`config.mk`:
```
export PLATFORM = ihp-sg13g2
export DESIGN_NAME = bcd_counter_n
export DESIGN_NICKNAME = d
export VERILOG_FILES = /design/src/rtl/bcd_counter_n.sv
export SDC_FILE = /design/constraint.sdc
export NUM_CORES = 1
export LEC_CHECK = 0
export ABC_AREA = 1
export BUFFER_PORTS_ARGS = -buffer_cell sg13g2_buf_2
export CAP_MARGIN = 10
export CELL_PAD_IN_SITES_DETAIL_PLACEMENT = 0
export CELL_PAD_IN_SITES_GLOBAL_PLACEMENT = 1
export CORE_ASPECT_RATIO = 0.9
export CORE_MARGIN = 25
export CORE_UTILIZATION = 40
export CTS_BUF_LIST = sg13g2_buf_4 sg13g2_buf_8 sg13g2_buf_16
export DETAILED_ROUTE_END_ITERATION = 8
export PLACE_DENSITY_LB_ADDON = 0.1
export SLEW_MARGIN = 10
export SYNTH_ARGS = -nofsm -noshare
export SYNTH_HDL_FRONTEND = slang
export SYNTH_SLANG_ARGS = --single-unit
```
`constraint.sdc`:
```
create_clock -name clk -period 1.15 [get_ports clk]
set_input_delay 0.345 -clock clk [delete_from_list [all_inputs] [get_ports clk]]
set_output_delay 0.345 -clock clk [all_outputs]
set_load 0.005 [all_outputs]
```
`src/rtl/bcd_counter_n.sv`:
```
// bcd_counter_n: N-digit cascaded up/down counter with configurable digit
// radix, synchronous clear, clamped parallel load and wrap-or-saturate
// behaviour at full scale. The carry/borrow chain resolves combinationally,
// so every digit updates on the same edge.
module bcd_counter_n #(
  parameter int DIGITS = 4,
  parameter int DIG_W  = 4,
  parameter int RADIX  = 10,
  parameter bit WRAP   = 1'b1
) (
  input  logic                    clk,
  input  logic                    rst,
  input  logic                    ena,
  input  logic                    up_dn,
  input  logic                    clr,
  input  logic                    load,
  input  logic [DIGITS*DIG_W-1:0] load_data,
  output logic [DIGITS*DIG_W-1:0] Qdata,
  output logic                    carry_out,
  output logic                    sat,
  output logic                    at_max,
  output logic                    at_zero
);

  // Largest legal digit value; RADIX <= 2**DIG_W keeps this within DIG_W bits.
  localparam logic [DIG_W-1:0] D_MAX = DIG_W'(RADIX - 1);

  if (RADIX < 2 || RADIX > (1 << DIG_W)) begin : g_bad_radix
    $error("bcd_counter_n: RADIX must lie in 2..2**DIG_W");
  end

  logic [DIGITS-1:0]       dig_max;
  logic [DIGITS-1:0]       dig_zero;
  logic [DIGITS*DIG_W-1:0] q_step;
  logic [DIGITS*DIG_W-1:0] q_load;
  logic                    chain;
  logic [DIG_W-1:0]        cur;
  logic [DIG_W-1:0]        ld;
  logic                    full_scale;

  // Per-digit limit flags, rippled step enables, next stepped value and the
  // clamped load value, all from the current count.
  always_comb begin
    dig_max  = '0;
    dig_zero = '0;
    q_step   = Qdata;
    q_load   = '0;
    chain    = 1'b1;
    cur      = '0;
    ld       = '0;
    for (int i = 0; i < DIGITS; i++) begin
      cur         = Qdata[i*DIG_W +: DIG_W];
      dig_max[i]  = (cur == D_MAX);
      dig_zero[i] = (cur == '0);
      // A digit steps only when every lower digit is at its roll-over limit.
      if (chain) begin
        if (up_dn) q_step[i*DIG_W +: DIG_W] = dig_max[i]  ? '0    : cur + DIG_W'(1);
        else       q_step[i*DIG_W +: DIG_W] = dig_zero[i] ? D_MAX : cur - DIG_W'(1);
      end
      chain = chain & (up_dn ? dig_max[i] : dig_zero[i]);
      ld    = load_data[i*DIG_W +: DIG_W];
      q_load[i*DIG_W +: DIG_W] = (ld > D_MAX) ? D_MAX : ld;
    end
  end

  assign at_max     = &dig_max;
  assign at_zero    = &dig_zero;
  assign full_scale = up_dn ? at_max : at_zero;

  // Count register: clr beats load beats ena; full scale either wraps with a
  // one-cycle carry pulse or holds and flags sat.
  always_ff @(posedge clk or negedge rst) begin
    if (!rst) begin
      Qdata     <= '0;
      carry_out <= 1'b0;
      sat       <= 1'b0;
    end else if (clr) begin
      Qdata     <= '0;
      carry_out <= 1'b0;
      sat       <= 1'b0;
    end else if (load) begin
      Qdata     <= q_load;
      carry_out <= 1'b0;
      sat       <= 1'b0;
    end else if (ena) begin
      if (full_scale && !WRAP) begin
        carry_out <= 1'b0;
        sat       <= 1'b1;
      end else begin
        // Stepping from full scale in this branch is the wrap itself.
        Qdata     <= q_step;
        carry_out <= full_scale;
        sat       <= 1'b0;
      end
    end else begin
      carry_out <= 1'b0;
    end
  end

endmodule

```
==> out/qor.yml <==
status: "finished, violations left"
violations: "negative setup slack"
root_buffer: "buf_4"
dr_total_vias: 1928
end_kind: "primary output"
avgViaCountPerCell: 5.25
synthMuxAreaShare_pct: 0
cts-buffers-inserted: 5
cts_max_path_buffers: 2
num-nets-final: 388
path_class: "reg -> out"
ios: 42
port_buffers: 40
synthTopCellsByArea: "dfrbpq_1 29%, nand2_1 18%, nand3_1 7.9%"
dp_hpwl_um: 5950
share_comb_of_total_power_pct: 33.6
postCtsHoldBufs: 0
finalCritPeriodShare_pct: 109
synth_most_common_cell: "nand2_1"
gp_congestion: 0.515
die_height_um: 130
critPathRequiredTime_ns: 0.81
cts_sinks: 17
powerDensity_nw_per_um2: 486
synth_comb_area_leader: "simple AND/OR/NAND/NOR gates"
worstSetupStartpointType: "flip-flop"
tightestPinTransition_ns: 0.232
track_usage_pct: 5.53
design_area_um2: 3910
antenna_cells: 0
setup_slack_ns: -0.101
grt_pass1_vias: 2007
dieArea_um2: 18100
ys_warn_count: 1
rsz0062_at_grt: "true"
fin_cells: 367
start_util_pct: 42.7
reg2regPathDepth: 12
hp-class: "reg -> reg"
synth.distinct_cells: 25
drt_iter0_markers: 87
fin_crit_ns: 1.25
synth_ff_type: "dfrbpq_1"
dpl-instance-area_um2: 3580
p_leak_uw: 0.188
synthXorXnorAreaFrac_pct: 3.56
switching_share_pct: 28.9
syn_avg_cell_area_um2: 11.3
wl_per_cell_um: 20.2
synth_compound_area_share_pct: 12.3
syn2layout_area_growth_pct: 37.0
ys_seq_area_share_pct: 29.2
timing.slew.headroom_pct: 90.8
cp.arrival_ns: 0.91
synth_simple_gate_area_share_pct: 45.4
setup_violations: 2
slew_viol_final: 0
synth.cell_area_um2: 2850
grt_max_degree: 9
cpPeakStageDelay_ns: 0.20
crit_path_end: "at_max"
drive_above_1_share_pct: 28.3
maxCapViolCount: 0
skew_ns: 0.00783
firstDrtPassIters: 4
r2r-start: "Qdata[0]$_DFFE_PN0P_"
grt_pass1_wl_um: 11500
drtAntennaViolNets: 0
cts_tree: "built"
die_x_um: 139
fin_util_pct: 58.6
clk_pin_slew_worst_paths_ns: 0.05
grt-ovfl-total: 0
setup_tns_ns: -0.188
reg2reg_slack_ns: 0.03
seq_area_um2: 847
vdd_drop_max_v: 0.00772
core_area_um2: 6680
antenna_found_initial: 0
timing.hold.ws_ns: 0.334
path_max_fanout: 3
syn-num-nets: 275
drc: 0
slowest_stage: "dfrbpq_2"
insertion_delay_ns: 0.20
synth.top_cell.area_share_pct: 29.2
ys_ff_latch: 17
hold_violations: 0
worstReg2RegEnd: "Qdata[13]$_DFFE_PN0P_"
startpoint: "Qdata[0]$_DFFE_PN0P_"
wirelength_um: 7430
crit_chain: "buf_2 -> nand2_2 -> inv_2 -> nand2_2 -> nor4_2 -> buf_2"
drv_fanout: 0
intPower_uw: 1350
yosysTopAreaCell: "dfrbpq_1"
num_rows: 20
nWellTaps: 0
synth_common_cells: "70 x nand2_1, 28 x inv_1, 25 x nand3_1"
fill_cells: 422
fmax_mhz: 799
dp.cells: 342
p_seq_share_pct: 49.0
power.share.clock_pct: 17.4
synthCells: 253
multi_input_area_um2: 1820
h-tree-depth: 2
p_sw_uw: 550
==> worst min-delay path by stage <==
stage	start	endpoint	cells past startpoint
floorplan	Qdata[15]$_DFFE_PN0P_	Qdata[15]$_DFFE_PN0P_	2
global placement	Qdata[14]$_DFFE_PN0P_	Qdata[14]$_DFFE_PN0P_	2
detailed placement	Qdata[14]$_DFFE_PN0P_	Qdata[14]$_DFFE_PN0P_	2
CTS	Qdata[14]$_DFFE_PN0P_	Qdata[14]$_DFFE_PN0P_	2
global route	ena	carry_out$_DFF_PN0_	3
finish	Qdata[14]$_DFFE_PN0P_	Qdata[14]$_DFFE_PN0P_	2
==> flip-flops by register name (all words and copies together), names as in the netlist <==
register	count
carry_out	1
Qdata	16
==> cells by family (layout without fill, tap and decap cells) <==
| group | count (synthesis) | after routing |
|---|---|---|
| DFF | 17 | 17 |
| xor gates and xnor gates | 7 | 7 |
| buffers and inverters | 37 | 151 |
| AOI/OAI and AO/OA | 37 | 37 |
| other | 1 | 1 |
| and+or+nand+nor | 154 | 154 |
==> per-layer routing <==
metal	up-vias	GRT usage [%]	wire length [um]
Metal5	-	0	0
Metal4	0	0.123	115
Metal3	21	9.00	3220
Metal2	847	13.5	4090
Metal1	1060	-	-
==> metrics by stage <==
step           power, uW  worst slack [ns]
3_5_place_dp        1510           -0.0227
4_1_cts             1870            -0.111
2_1_floorplan       1260             0.110
6_report            1900            -0.101
3_3_place_gp        1510           0.00842
5_1_grt             2020            -0.179
==> cell type report <==
| class | count | share of cell area, % |
|---|---|---|
| tie cells | 1 | 0.186 |
| flip-flops and latches | 17 | 21.7 |
| clock inverters | 3 | 0.418 |
| multi-input cells | 198 | 46.6 |
| inverters | 30 | 4.41 |
| clock buffers | 5 | 1.86 |
| repair buffers | 113 | 24.8 |
==> power groups by stage <==
stage | combinational [uW] | sequential (uW) | clock (uW)
6_report | 639 | 930 | 331
3_3_place_gp | 579 | 929 | 0
4_1_cts | 607 | 930 | 337
3_5_place_dp | 580 | 930 | 0
2_1_floorplan | 311 | 947 | 0
5_1_grt | 715 | 936 | 369
==> cells in the final DEF, fill, tap and decap left out, types with 7 or more instances in the layout <==
cell type / n
nand2_1: 61
dfrbpq_2: 8
nand2_2: 17
nor2_1: 19
buf_2: 48
inv_1: 28
nor2_2: 9
xnor2_1: 7
dfrbpq_1: 9
buf_1: 60
buf_4: 7
nand3_1: 25
a21oi_1: 11
o21ai_1: 18
==> what timing repair did <==
action / in CTS / in global routing
gates cloned: 0 / 0
setup buffers: 5 / 12
endpoints found under the setup margin: 2 / 15
pin swaps: 5 / 8
resized for setup: 18 / 10
==> worst max-delay path: cells and delay by family (launching register included) <==
family                 cells  cell delay (ns)
flip-flops                 1             0.20
AND/OR/NAND/NOR            3             0.27
buffers and inverters      3             0.23
(Power assumes the default switching activity.)
